`config.mk`:
```
export PLATFORM = ihp-sg13g2
export DESIGN_NAME = reg_writeback
export DESIGN_NICKNAME = d
export VERILOG_FILES = /design/src/rtl/cr16_pkg.sv /design/src/rtl/load_tag_fifo.sv /design/src/rtl/reg_writeback.sv
export SDC_FILE = /design/constraint.sdc
export NUM_CORES = 1
export LEC_CHECK = 0
export BUFFER_PORTS_ARGS = -buffer_cell sg13g2_buf_2
export CORE_ASPECT_RATIO = 0.75
export CORE_UTILIZATION = 56
export DETAILED_ROUTE_END_ITERATION = 10
export PLACE_DENSITY = 0.82
export SETUP_SLACK_MARGIN = 0.2
export SLEW_MARGIN = 25
export SYNTH_ARGS = -nofsm -noshare
export SYNTH_HDL_FRONTEND = slang
export SYNTH_SLANG_ARGS = --single-unit
export TNS_END_PERCENT = 1
```
`constraint.sdc`:
```
create_clock -name I_CLK -period 2.41 [get_ports I_CLK]
set_input_delay 0.1205 -clock I_CLK [delete_from_list [all_inputs] [get_ports I_CLK]]
set_output_delay 0.1205 -clock I_CLK [all_outputs]
set_load 0.1 [all_outputs]
```
`src/rtl/cr16_pkg.sv`:
```
// Shared CR16 register-file constants and the register index type.
package cr16_pkg;
  localparam int CR16_REG_WIDTH  = 16;
  localparam int CR16_FILE_WIDTH = 16;
  localparam int CR16_ADDR_WIDTH = 4;

  typedef logic [CR16_ADDR_WIDTH-1:0] reg_idx_t;
endpackage

```
`src/rtl/load_tag_fifo.sv`:
```
// In-order FIFO of load destination indices.
// Pushes are dropped when the FIFO is full, and pops are dropped when it is empty.
module load_tag_fifo
  import cr16_pkg::*;
#(
  parameter int P_DEPTH      = 2,
  parameter int P_ADDR_WIDTH = CR16_ADDR_WIDTH
) (
  input  logic                    gclk,
  input  logic                    grst,
  input  logic                    push,
  input  logic [P_ADDR_WIDTH-1:0] push_tag,
  input  logic                    pop,
  output logic [P_ADDR_WIDTH-1:0] head,
  output logic                    full,
  output logic                    empty
);
  localparam int PW = (P_DEPTH > 1) ? $clog2(P_DEPTH) : 1;
  localparam int CW = $clog2(P_DEPTH + 1);

  logic [P_ADDR_WIDTH-1:0] mem [P_DEPTH];
  logic [PW-1:0]           wr_ptr, rd_ptr;
  logic [CW-1:0]           cnt;
  logic                    push_ok, pop_ok;

  // Pointers wrap explicitly because P_DEPTH need not be a power of two.
  function automatic logic [PW-1:0] ptr_inc(input logic [PW-1:0] p);
    return (p == PW'(P_DEPTH - 1)) ? '0 : p + 1'b1;
  endfunction

  assign full    = (cnt == CW'(P_DEPTH));
  assign empty   = (cnt == '0);
  assign push_ok = push & ~full;
  assign pop_ok  = pop & ~empty;
  assign head    = mem[rd_ptr];

  always_ff @(posedge gclk or posedge grst)
    if (grst) begin
      wr_ptr <= '0;
      rd_ptr <= '0;
      cnt    <= '0;
    end else begin
      if (push_ok) wr_ptr <= ptr_inc(wr_ptr);
      if (pop_ok)  rd_ptr <= ptr_inc(rd_ptr);
      unique case ({push_ok, pop_ok})
        2'b10:   cnt <= cnt + 1'b1;
        2'b01:   cnt <= cnt - 1'b1;
        default: cnt <= cnt;
      endcase
    end

  always_ff @(posedge gclk)
    if (push_ok) mem[wr_ptr] <= push_tag;
endmodule

```
`src/rtl/reg_writeback.sv`:
```
// CR16 write-back stage: merges ALU results and in-order load returns into one
// registered register-file write per cycle, and keeps a pending-load busy scoreboard.
module reg_writeback
  import cr16_pkg::*;
#(
  parameter int P_REG_WIDTH  = CR16_REG_WIDTH,
  parameter int P_FILE_WIDTH = CR16_FILE_WIDTH,
  parameter int P_ADDR_WIDTH = CR16_ADDR_WIDTH,
  parameter int P_LOAD_DEPTH = 2
) (
  input  logic                    I_CLK,
  input  logic                    I_RESET,
  input  logic                    I_ALU_VALID,
  output logic                    O_ALU_READY,
  input  logic [P_ADDR_WIDTH-1:0] I_ALU_ADDR,
  input  logic [P_REG_WIDTH-1:0]  I_ALU_DATA,
  input  logic                    I_LOAD_ISSUE,
  output logic                    O_LOAD_READY,
  input  logic [P_ADDR_WIDTH-1:0] I_LOAD_ADDR,
  input  logic                    I_MEM_VALID,
  input  logic [P_REG_WIDTH-1:0]  I_MEM_DATA,
  output logic [P_REG_WIDTH-1:0]  O_REG_BUS,
  output logic [P_FILE_WIDTH-1:0] O_REG_ENABLE,
  output logic [P_FILE_WIDTH-1:0] O_BUSY,
  output logic                    O_ERR
);
  logic                    fifo_full, fifo_empty;
  logic [P_ADDR_WIDTH-1:0] fifo_head;
  logic                    alu_fire, load_fire, mem_pop;

  logic                    hold_vld;
  logic [P_ADDR_WIDTH-1:0] hold_addr;
  logic [P_REG_WIDTH-1:0]  hold_data;

  logic                    sel_vld, sel_mem;
  logic [P_ADDR_WIDTH-1:0] sel_addr;
  logic [P_REG_WIDTH-1:0]  sel_data;

  logic                    clr_vld;
  logic [P_ADDR_WIDTH-1:0] clr_tag;

  // A busy destination stalls an ALU write so that it cannot overtake the older load.
  assign O_ALU_READY  = ~hold_vld & ~O_BUSY[I_ALU_ADDR];
  assign O_LOAD_READY = ~fifo_full & ~O_BUSY[I_LOAD_ADDR];
  assign alu_fire     = I_ALU_VALID & O_ALU_READY;
  assign load_fire    = I_LOAD_ISSUE & O_LOAD_READY;
  assign mem_pop      = I_MEM_VALID & ~fifo_empty;

  load_tag_fifo #(
    .P_DEPTH      (P_LOAD_DEPTH),
    .P_ADDR_WIDTH (P_ADDR_WIDTH)
  ) u_tag_fifo (
    .gclk     (I_CLK),
    .grst     (I_RESET),
    .push     (load_fire),
    .push_tag (I_LOAD_ADDR),
    .pop      (mem_pop),
    .head     (fifo_head),
    .full     (fifo_full),
    .empty    (fifo_empty)
  );

  // Write-slot priority: memory return, then held ALU result, then new ALU handshake.
  always_comb begin
    sel_vld  = 1'b0;
    sel_mem  = 1'b0;
    sel_addr = '0;
    sel_data = '0;
    if (mem_pop) begin
      sel_vld  = 1'b1;
      sel_mem  = 1'b1;
      sel_addr = fifo_head;
      sel_data = I_MEM_DATA;
    end else if (hold_vld) begin
      sel_vld  = 1'b1;
      sel_addr = hold_addr;
      sel_data = hold_data;
    end else if (alu_fire) begin
      sel_vld  = 1'b1;
      sel_addr = I_ALU_ADDR;
      sel_data = I_ALU_DATA;
    end
  end

  // alu_fire implies hold is empty, so capture and drain never coincide.
  always_ff @(posedge I_CLK or posedge I_RESET)
    if (I_RESET) begin
      hold_vld  <= 1'b0;
      hold_addr <= '0;
      hold_data <= '0;
    end else if (alu_fire && mem_pop) begin
      hold_vld  <= 1'b1;
      hold_addr <= I_ALU_ADDR;
      hold_data <= I_ALU_DATA;
    end else if (hold_vld && !mem_pop) begin
      hold_vld  <= 1'b0;
    end

  always_ff @(posedge I_CLK or posedge I_RESET)
    if (I_RESET) begin
      O_REG_ENABLE <= '0;
      O_REG_BUS    <= '0;
      clr_vld      <= 1'b0;
      clr_tag      <= '0;
      O_ERR        <= 1'b0;
    end else begin
      O_REG_ENABLE <= sel_vld ? ({{(P_FILE_WIDTH-1){1'b0}}, 1'b1} << sel_addr) : '0;
      if (sel_vld) O_REG_BUS <= sel_data;
      clr_vld      <= sel_mem;
      clr_tag      <= sel_addr;
      if (I_MEM_VALID && fifo_empty) O_ERR <= 1'b1;
    end

  // Busy stays set through the enable cycle and clears on the edge that ends it.
  always_ff @(posedge I_CLK or posedge I_RESET)
    if (I_RESET) O_BUSY <= '0;
    else
      for (int i = 0; i < P_FILE_WIDTH; i++) begin
        if (load_fire && I_LOAD_ADDR == P_ADDR_WIDTH'(i))  O_BUSY[i] <= 1'b1;
        else if (clr_vld && clr_tag == P_ADDR_WIDTH'(i))   O_BUSY[i] <= 1'b0;
      end
endmodule

```
==> results of run 1 <==
==> power by group <==
| part | internal, mW | switching (mW) |
|---|---|---|
| sequential | 2.48 | 0.169 |
| combinational | 0.518 | 1.06 |
| clock | 1.00 | 0.443 |
==> cells in the mapped netlist <==
cell	number	area, um^2
mux2_1	72	1310
xnor2_1	2	29.0
nand2b_1	10	90.7
nand4_1	19	207
dfrbpq_1	87	4260
or3_1	2	25.4
a21o_1	17	216
mux4_1	7	267
inv_1	26	142
nor2b_2	1	12.7
tiehi	1	7.26
inv_2	1	7.26
and2_1	2	18.1
nor2b_1	9	81.6
or4_1	5	72.6
a221oi_1	1	14.5
nand3b_1	6	76.2
nor4_2	1	21.8
buf_16	1	45.4
nand2_1	23	167
buf_2	13	118
or2_1	3	27.2
buf_4	3	43.5
and3_1	10	127
a21oi_1	8	72.6
buf_8	2	47.2
nor4_1	7	76.2
buf_1	16	116
o21ai_1	57	517
xor2_1	1	14.5
nor3_1	11	99.8
nor2_1	10	72.6
nand3_1	4	36.3
==> metal layers <==
layer   GRT usage  vias up  part of all wire
Metal4    0.00166        8             0.031
Metal3      0.158      116              0.47
Metal1          -     1880                 -
Metal5   0.000568        -            0.0021
Metal2      0.222     1707              0.50
==> sequential cells by signal, summed over array words and instances, names as in the netlist <==
| name | cells |
|---|---|
| u_tag_fifo.rd_ptr | 1 |
| O_ERR | 1 |
| clr_vld | 1 |
| hold_vld | 1 |
| O_REG_ENABLE | 16 |
| u_tag_fifo.wr_ptr | 1 |
| O_BUSY | 16 |
| clr_tag | 4 |
| u_tag_fifo.cnt | 2 |
| hold_data | 16 |
| u_tag_fifo.mem | 8 |
| hold_addr | 4 |
| O_REG_BUS | 16 |
==> final cells by class <==
type	instances	area (um^2)
inverter	27	149
sequential	87	4260
tie	8	58.1
fill	635	4310
multi-input combinational	288	3650
clock buffer	17	749
clock inverter	9	49.0
timing repair buffer	136	1180
==> stage by stage <==
step                cells  setup slack [ns]  total power [mW]   util
global route          572             0.438              5.87  0.701
floorplan             445             0.664              3.91      -
global placement      545             0.494              4.19  0.644
detailed placement    545             0.392              4.22  0.644
CTS                   572             0.622              5.69  0.701
finish                572             0.617              5.67  0.701
==> cells by family (layout without fill, tap and decap cells) <==
logic type,Yosys count,in the layout,share of synthesized area
multiplexers,79,79,0.186
buffers and inverters,62,189,0.0615
XOR/XNOR,3,3,0.00516
flip-flops,87,87,0.505
AO/OA/AOI/OAI,83,83,0.0972
other,1,8,0.000860
AND/OR/NAND/NOR,123,123,0.144
==> worst min-delay path by stage <==
stage,start,to,slack [ns]
finish,I_ALU_DATA[10],hold_data[10]$_DFFE_PP0P_,0.04
global route,I_ALU_DATA[10],hold_data[10]$_DFFE_PP0P_,0.02
CTS,I_ALU_DATA[5],hold_data[5]$_DFFE_PP0P_,0.02
detailed placement,O_ERR$_DFFE_PP0P_,O_ERR$_DFFE_PP0P_,0.28
global placement,O_ERR$_DFFE_PP0P_,O_ERR$_DFFE_PP0P_,0.27
floorplan,I_MEM_VALID,u_tag_fifo.cnt[1]$_DFFE_PP0P_,0.20
==> worst max-delay path, delay by kind of cell, from the launching register on <==
kind	cells	cell delay, ns
buf+inv	2	0.47
simple gates	2	0.43
flops	1	0.22
compound gates	2	0.45
mux	1	0.10
==> qor.csv, run 1 <==
metric,value,unit
finClkSkew,0.00269,ns
crit_type,register to register,
numCtsBuffers,17,
clkSinkCount,87,
core_region_area,14400,um^2
hold_class,input pin to register,
r2r-start,u_tag_fifo.cnt[0]$_DFFE_PP0P_,
via_count,3711,
wl_per_cell,29.6,um
dpl.hpwl,13.2,mm
violations,fanout limit,
wl_metal3,7.95,mm
hold_violations,0,
holdBufCountCts,1,
relSlewSlack,0.855,
antenna_cells,0,
viasPerCell,6.49,
power_leakage,345,nW
ctsLongestPathBuffers,2,
power_density,562,nW/um^2
ys_seq_elements,87,
rows,27,
io_buffers,95,
clock_latency,0.29,ns
post_cts_resized,0,
seq_area_frac_synth,0.505,
path_clk_slew,0.03,ns
finalSetupViolations,0,
grt_use_total,0.0939,
first_pass_iters,5,
grt_pass1_wl,26.4,mm
endpoint,O_REG_BUS[14]$_DFFE_PP0P_,
dieHeight,141,um
wl,16.9,mm
finalInstanceArea,10100,um^2
endpoint_kind,register,
drv_cap,0,
tap_cells,0,
finalCritPeriodShare,0.744,
dr.first_iter.drc_count,212,
synth_area,8440,um^2
tightest_slew,0.364,ns
crit_path_start_kind,register,
placed_area,9280,um^2
syn_avg_cell_area,19.3,um^2
final_nets,610,
gr-total-overflow,0,
yosysWarnings,1,
ys_types,33,
syn_inst,438,
grt_pass1_vias,3958,
ios,96,
r2r_slack,0.62,ns
cts_tree,done,
cp-startpoint,u_tag_fifo.cnt[0]$_DFFE_PP0P_,
crit_fanout,8,
clock-root-buffer,buf_8,
outcome,finished with violations,
antenna_found_initial,0,
mostFrequentLayoutCell,buf_2,
r2r_end,O_REG_BUS[14]$_DFFE_PP0P_,
ff2ff_path_depth,7,
wl_metal4,526,um
drive_gt1_frac,0.205,
die_area,25000,um^2
cts.htree.levels,4,
start_util,0.586,
holdPathStages,2,
slew_viol_final,0,
whs,0.0376,ns
critPathMaxStageDelay,0.28,ns
slowest_stage,o21ai_1,
die_width,177,um
rsz0062_at_grt,no,
cts_setup_buffers,0,
cp_cell_sequence,o21ai_1 > buf_1 > and3_1 > nor2b_1 > buf_1 > a21o_1 > mux2_1,
worstPathRequired,2.58,ns
drc_errors,0,
globalplace.congestion,0.526,
max-vdd-ir-drop,0.00793,V
tns,0,ns
cp_common_cell,buf_1,
grt_max_degree,17,
antenna_left,0,
synthToLayoutAreaGrowth,19.6,%
wl_metal2,8.44,mm
period_needed,1.79,ns
layout_common_cells,"buf_2, dfrbpq_1, mux2_1, o21ai_1, buf_1",
worstPathArrival,1.97,ns
fmax,558,MHz
drv_fanout,1,
No activity file was read; power rests on OpenSTA's default activity.
==> run 2, diff against run 1 <==
--- a/config.mk
+++ b/config.mk
@@ -7,9 +7,9 @@
 export LEC_CHECK = 0
 export BUFFER_PORTS_ARGS = -buffer_cell sg13g2_buf_2
 export CORE_ASPECT_RATIO = 0.75
-export CORE_UTILIZATION = 56
+export CORE_UTILIZATION = 51
 export DETAILED_ROUTE_END_ITERATION = 10
-export PLACE_DENSITY = 0.82
+export PLACE_DENSITY = 0.79
 export SETUP_SLACK_MARGIN = 0.2
 export SLEW_MARGIN = 25
 export SYNTH_ARGS = -nofsm -noshare
==> constraint.sdc (replaced) <==
create_clock -name I_CLK -period 1.5 [get_ports I_CLK]
set_input_delay 0.075 -clock I_CLK [delete_from_list [all_inputs] [get_ports I_CLK]]
set_output_delay 0.075 -clock I_CLK [all_outputs]
set_load 0.1 [all_outputs]
==> run 2 against run 1 <==
  * The run still ends with fanout limit unresolved
  * Power increased by 65%
  * Clock power increased by 63%
  * Sequential power increased by 61%
  * Wire length increased by 7.3%
  * Worst setup slack got worse by 0.55 ns
  * Sequential cell count unchanged
  * Via count increased by 7.9%
  * Fmax increased by 25%
  * Utilization decreased by 2.9 points
  * Final cell count increased by 9.6%
  * Die area increased by 7.6%
  * Largest power group unchanged
==> qor.csv, run 2 (synthesis results as in run 1) <==
metric,value,unit,change
cts_tree,done,,
io_buffers,95,,unchanged
clock-root-buffer,buf_8,,
path_clk_slew,0.03,ns,about the same
wl,18.2,mm,+7.3%
drv_cap,0,,unchanged
relSlewSlack,0.885,,+0.0301
ff2ff_path_depth,7,,unchanged
finalInstanceArea,10900,um^2,+7.9%
finalSetupViolations,0,,unchanged
grt_max_degree,17,,unchanged
finClkSkew,0.0120,ns,+0.00930 ns
globalplace.congestion,0.509,,-3.3%
drv_fanout,1,,unchanged
endpoint_kind,register,,
final_cells,627,,+9.6%
worstPathArrival,1.61,ns,-0.36 ns
synthToLayoutAreaGrowth,29.0,%,
worstHoldStart,I_LOAD_ADDR[3],,
dp_cells,569,,+4.4%
antenna_left,0,,unchanged
clkSinkCount,87,,unchanged
wl_metal4,746,um,+42%
slew_viol_final,0,,unchanged
final_nets,665,,+9.0%
grt_pass1_wl,27.8,mm,+5.5%
wl_per_cell,29.0,um,-2.1%
power_leakage,425,nW,+23%
clock_latency,0.30,ns,about the same
finalCritPeriodShare,0.953,,+0.209
tightest_slew,0.289,ns,-0.0755 ns
core_region_area,16200,um^2,+13%
dieHeight,146,um,+3.6%
numCtsBuffers,17,,unchanged
viasPerCell,6.39,,-1.5%
ios,96,,unchanged
dpl.hpwl,13.8,mm,+4.7%
holdPathStages,2,,unchanged
routed.top_layer,Metal4,,
cp_common_cell,mux2_1,,
via_count,4005,,+7.9%
start_util,0.521,,-0.0652
gr-total-overflow,0,,unchanged
r2r-start,O_BUSY[7]$_DFFE_PP0P_,,
n_fill_cell,731,,+15%
period_needed,1.43,ns,-0.363 ns
placed_area,9570,um^2,+3.1%
cp_cell_sequence,mux2_1 > mux4_1 > mux2_2 > nor4_2 > buf_2 > buf_8 > mux2_1,,
r2r_slack,0.07,ns,-0.55 ns
hold_violations,0,,unchanged
cts.htree.levels,4,,unchanged
die_area,26900,um^2,+7.6%
grt_pass1_vias,4128,,+4.3%
die_width,184,um,+3.8%
tap_cells,0,,unchanged
mostFrequentLayoutCell,buf_2,,
drive_gt1_frac,0.247,,+0.0427
first_pass_iters,4,,-1
drc_errors,0,,unchanged
grt_use_total,0.0918,,-0.00214
max-vdd-ir-drop,0.00794,V,+0.16%
ctsLongestPathBuffers,2,,unchanged
whs_endpoint,u_tag_fifo.mem[0][3]$_DFFE_PP_,,
slowest_stage,mux4_1,,
outcome,finished with violations,,
wl_metal2,9.16,mm,+8.6%
antenna_cells,0,,unchanged
fmax,699,MHz,+25%
rsz0062_at_grt,yes,,
crit_path_start_kind,register,,
power_density,857,nW/um^2,+53%
r2r_end,hold_data[15]$_DFFE_PP0P_,,
wl_metal3,8.28,mm,+4.2%
crit_fanout,8,,unchanged
rows,29,,+7.4%
layout_common_cells,"buf_2, dfrbpq_1, mux2_1, o21ai_1, buf_1",,
dr.first_iter.drc_count,242,,+14%
antenna_found_initial,0,,unchanged
critPathMaxStageDelay,0.25,ns,-0.03 ns
worstPathRequired,1.68,ns,-0.90 ns
hold_class,input pin to register,,
violations,fanout limit,,
crit_type,register to register,,
## run 2: area by class of cell
cell class | count | area, um^2 | area share
clock buffer | 17 | 749 | 0.0688
clock inverter | 9 | 49.0 | 0.00450
inverter | 27 | 151 | 0.0138
multi-input combinational | 288 | 3700 | 0.339
sequential | 87 | 4280 | 0.393
tie | 8 | 58.1 | 0.00533
timing repair buffer | 191 | 1910 | 0.175
## run 2: where the power goes
group	internal [mW]	total (mW)	switching, mW
registers	3.99	4.27	0.277
clock network	1.61	2.36	0.742
logic	0.965	2.71	1.75
## run 2: routing by layer
layer / vias up / global-route usage
Metal5: - / 0
Metal1: 1997 / -
Metal2: 1885 / 0.223
Metal3: 123 / 0.148
Metal4: 0 / 0.00452
## run 2: timing repair
action / in CTS / in global routing
setup buffers: 9 / 6
endpoints found under the hold margin: 18 / 0
hold buffers: 17 / 0
pin swaps: 5 / 2
endpoints found under the setup margin: 72 / 72
resized for setup: 17 / 12
## run 2: critical path: cells and delay by family, from the launching register on
kind / cells / cell delay (ns)
buf+inv: 2 / 0.25
flops: 1 / 0.20
mux: 4 / 0.71
simple gates: 1 / 0.16
## run 2: through the flow
stage | worst slack (ns) | hold WS (ns) | util | setup TNS, ns | total power [mW]
after floorplan | -0.122 | 0.156 | - | -4.72 | 6.27
after global placement | 0.0235 | 0.261 | 0.590 | 0 | 6.80
after detailed placement | -0.0399 | 0.264 | 0.590 | -0.507 | 6.87
after CTS | 0.113 | 0.0110 | 0.666 | 0 | 9.32
after global routing | 0.000546 | 0.0210 | 0.672 | 0 | 9.65
final | 0.0704 | 0.0279 | 0.672 | 0 | 9.33
## run 2: worst max-delay path by stage
stage                                   from                        end  slack, ns  cells after the start
2_1_floorplan          O_BUSY[6]$_DFFE_PP0P_               O_LOAD_READY      -0.12                      3
3_3_place_gp   u_tag_fifo.cnt[1]$_DFFE_PP0P_  O_REG_BUS[14]$_DFFE_PP0P_       0.02                      8
3_5_place_dp                   I_ALU_ADDR[2]  hold_data[13]$_DFFE_PP0P_      -0.04                      9
4_1_cts                O_BUSY[1]$_DFFE_PP0P_  O_REG_ENABLE[5]$_DFF_PP0_       0.11                      6
5_1_grt                O_BUSY[5]$_DFFE_PP0P_   hold_data[4]$_DFFE_PP0P_     0.0005                      7
6_report               O_BUSY[7]$_DFFE_PP0P_  hold_data[15]$_DFFE_PP0P_       0.07                      7
==> run 3, diff against run 2 <==
--- a/config.mk
+++ b/config.mk
@@ -10,7 +10,6 @@
 export CORE_UTILIZATION = 51
 export DETAILED_ROUTE_END_ITERATION = 10
 export PLACE_DENSITY = 0.79
-export SETUP_SLACK_MARGIN = 0.2
 export SLEW_MARGIN = 25
 export SYNTH_ARGS = -nofsm -noshare
 export SYNTH_HDL_FRONTEND = slang
==> constraint.sdc (replaced) <==
create_clock -name I_CLK -period 1.5 [get_ports I_CLK]
set_input_delay 0.3 -clock I_CLK [delete_from_list [all_inputs] [get_ports I_CLK]]
set_output_delay 0.3 -clock I_CLK [all_outputs]
set_load 0.1 [all_outputs]
==> run 3 against run 2 <==
  * Largest power group unchanged
  * Sequential cell count unchanged
  * Non-clock buffer count rose by 2
  * Count of clock-buffer cells in the layout did not move
  * Combinational power grew 2%
  * The run ends with fanout limit, setup timing unresolved
  * Power rose by 0.24%
  * Die area did not move
  * Worst hold slack gained 0.19 ns
  * Final cell count rose by 0.32%
  * Fmax shrank 7.8%
==> qor.csv, run 3 (synthesis results as in run 1) <==
metric,value,unit,change
power_leakage,424,nW,-0.26%
mostFrequentLayoutCell,buf_2,,
worstPathArrival,1.25,ns,-0.36 ns
start_util,0.521,,unchanged
cp.depth,5,,-2
finalSetupViolations,4,,+4
io_buffers,95,,unchanged
globalplace.congestion,0.519,,+2.1%
die_width,184,um,unchanged
drc_errors,0,,unchanged
first_pass_iters,5,,+1
numCtsBuffers,17,,unchanged
endpoint,O_ALU_READY,,
holdBufCountCts,0,,-17
ff2ff_path_depth,9,,+2
drv_fanout,1,,unchanged
cp-startpoint,O_BUSY[10]$_DFFE_PP0P_,,
setup_slack,-0.0512,ns,-0.122 ns
power_density,858,nW/um^2,about the same
via_count,3984,,-0.52%
clock-root-buffer,buf_8,,
fmax,645,MHz,-7.8%
slew_viol_final,0,,unchanged
period_needed,1.55,ns,+0.122 ns
grt_use_total,0.0919,,+0.000147
r2r_slack,-0.04,ns,-0.11 ns
grt_max_degree,17,,unchanged
relSlewSlack,0.897,,+0.0119
hold_class,input pin to register,,
rows,29,,unchanged
cts_tree,done,,
ctsLongestPathBuffers,2,,unchanged
path_delay_family,multiplexers,,
rsz0062_at_grt,yes,,
finalCritPeriodShare,1.03,,+0.0810
finClkSkew,0.0114,ns,-0.000641 ns
viasPerCell,6.33,,-0.84%
grt_pass1_wl,28.1,mm,+1.1%
critPathMaxStageDelay,0.22,ns,-0.03 ns
antenna_cells,0,,unchanged
drv_cap,0,,unchanged
tap_cells,0,,unchanged
outcome,finished with violations,,
tns,-0.126,ns,-0.126 ns
crit_path_start_kind,register,,
r2r_end,O_BUSY[2]$_DFFE_PP0P_,,
dpl.hpwl,14.3,mm,+3.6%
cp_cell_sequence,mux2_1 > mux4_1 > mux2_1 > nor2_2 > buf_16,,
cts.htree.levels,4,,unchanged
endpoint_kind,output pin,,
wl_per_cell,28.9,um,-0.37%
max-vdd-ir-drop,0.0169,V,+110%
clkSinkCount,87,,unchanged
path_clk_slew,0.03,ns,about the same
ios,96,,unchanged
cp_common_cell,mux2_1,,
r2r-start,O_BUSY[2]$_DFFE_PP0P_,,
dr.first_iter.drc_count,295,,+22%
violations,"fanout limit, setup timing",,
finalPower,9.36,mW,+0.24%
path_buf_inv,1,,-1
gr-total-overflow,0,,unchanged
crit_fanout,4,,-4
worstPathRequired,1.20,ns,-0.48 ns
drive_gt1_frac,0.280,,+0.0326
grt_pass1_vias,4157,,+0.70%
crit_type,register to output pin,,
final_nets,667,,+0.30%
antenna_found_initial,0,,unchanged
hold_violations,0,,unchanged
antenna_left,0,,unchanged
synthToLayoutAreaGrowth,29.3,%,
slowest_stage,mux4_1,,
layout_common_cells,"buf_2, dfrbpq_1, mux2_1, buf_1, o21ai_1",,
core_region_area,16200,um^2,unchanged
wl,18.2,mm,about the same
clock_latency,0.30,ns,about the same
dieHeight,146,um,unchanged
tightest_slew,0.259,ns,-0.0298 ns
die_area,26900,um^2,unchanged
[run 3: cell count changes in the layout (fill, tap and decap cells not counted), moves of 5 or more]
| cell | change |
|---|---|
| dlygate4sd3_1 | -17 |
| buf_2 | +9 |
| buf_8 | +6 |
| buf_1 | +5 |
[run 3: cell type report]
class	count	area (um^2)
clock inverter	9	49.0
tie	8	58.1
inverter	27	154
multi-input combinational	288	3720
timing repair buffer	193	1910
clock buffer	17	749
fill	735	5290
sequential	87	4280
[run 3: timing repair]
item / 4_1_cts / 5_1_grt
gates resized for setup: 14 / 28
pin swaps: 3 / 9
gates cloned: 0 / 0
setup buffers: 6 / 2
endpoints found under the setup margin: 7 / 70
[run 3: worst min-delay path by stage]
| stage | from | endpoint | slack (ns) | cells after the start |
|---|---|---|---|---|
| 6_report | I_ALU_DATA[6] | hold_data[6]$_DFFE_PP0P_ | 0.22 | 2 |
| 3_5_place_dp | O_ERR$_DFFE_PP0P_ | O_ERR$_DFFE_PP0P_ | 0.28 | 1 |
| 4_1_cts | I_ALU_DATA[6] | hold_data[6]$_DFFE_PP0P_ | 0.19 | 2 |
| 2_1_floorplan | u_tag_fifo.wr_ptr$_DFFE_PP0P_ | u_tag_fifo.wr_ptr$_DFFE_PP0P_ | 0.26 | 1 |
| 3_3_place_gp | u_tag_fifo.wr_ptr$_DFFE_PP0P_ | u_tag_fifo.wr_ptr$_DFFE_PP0P_ | 0.28 | 1 |
| 5_1_grt | I_ALU_DATA[6] | hold_data[6]$_DFFE_PP0P_ | 0.20 | 2 |
[run 3: routing by layer]
| layer | share of wire | wire, um | global-route usage |
|---|---|---|---|
| Metal2 | 0.50 | 9160 | 0.222 |
| Metal3 | 0.46 | 8340 | 0.152 |
| Metal4 | 0.037 | 679 | 0.000838 |
| Metal5 | 0 | 0 | 0 |
[run 3: report_power, final]
group / switching (mW) / internal [mW] / total, mW
registers: 0.283 / 3.99 / 4.27
clock network: 0.712 / 1.61 / 2.32
logic: 1.75 / 1.01 / 2.76
total: 2.75 / 6.61 / 9.36
[run 3: through the flow]
stage | hold slack (ns) | util | setup slack [ns] | cell area, um^2 | instances
final | 0.216 | 0.673 | -0.0512 | 10900 | 629
after global routing | 0.202 | 0.673 | -0.129 | 10900 | 629
after CTS | 0.185 | 0.664 | -0.0550 | 10800 | 627
after detailed placement | 0.280 | 0.610 | -0.253 | 9890 | 596
after global placement | 0.276 | 0.610 | -0.192 | 9890 | 596
after floorplan | 0.265 | - | -0.347 | 8490 | 445
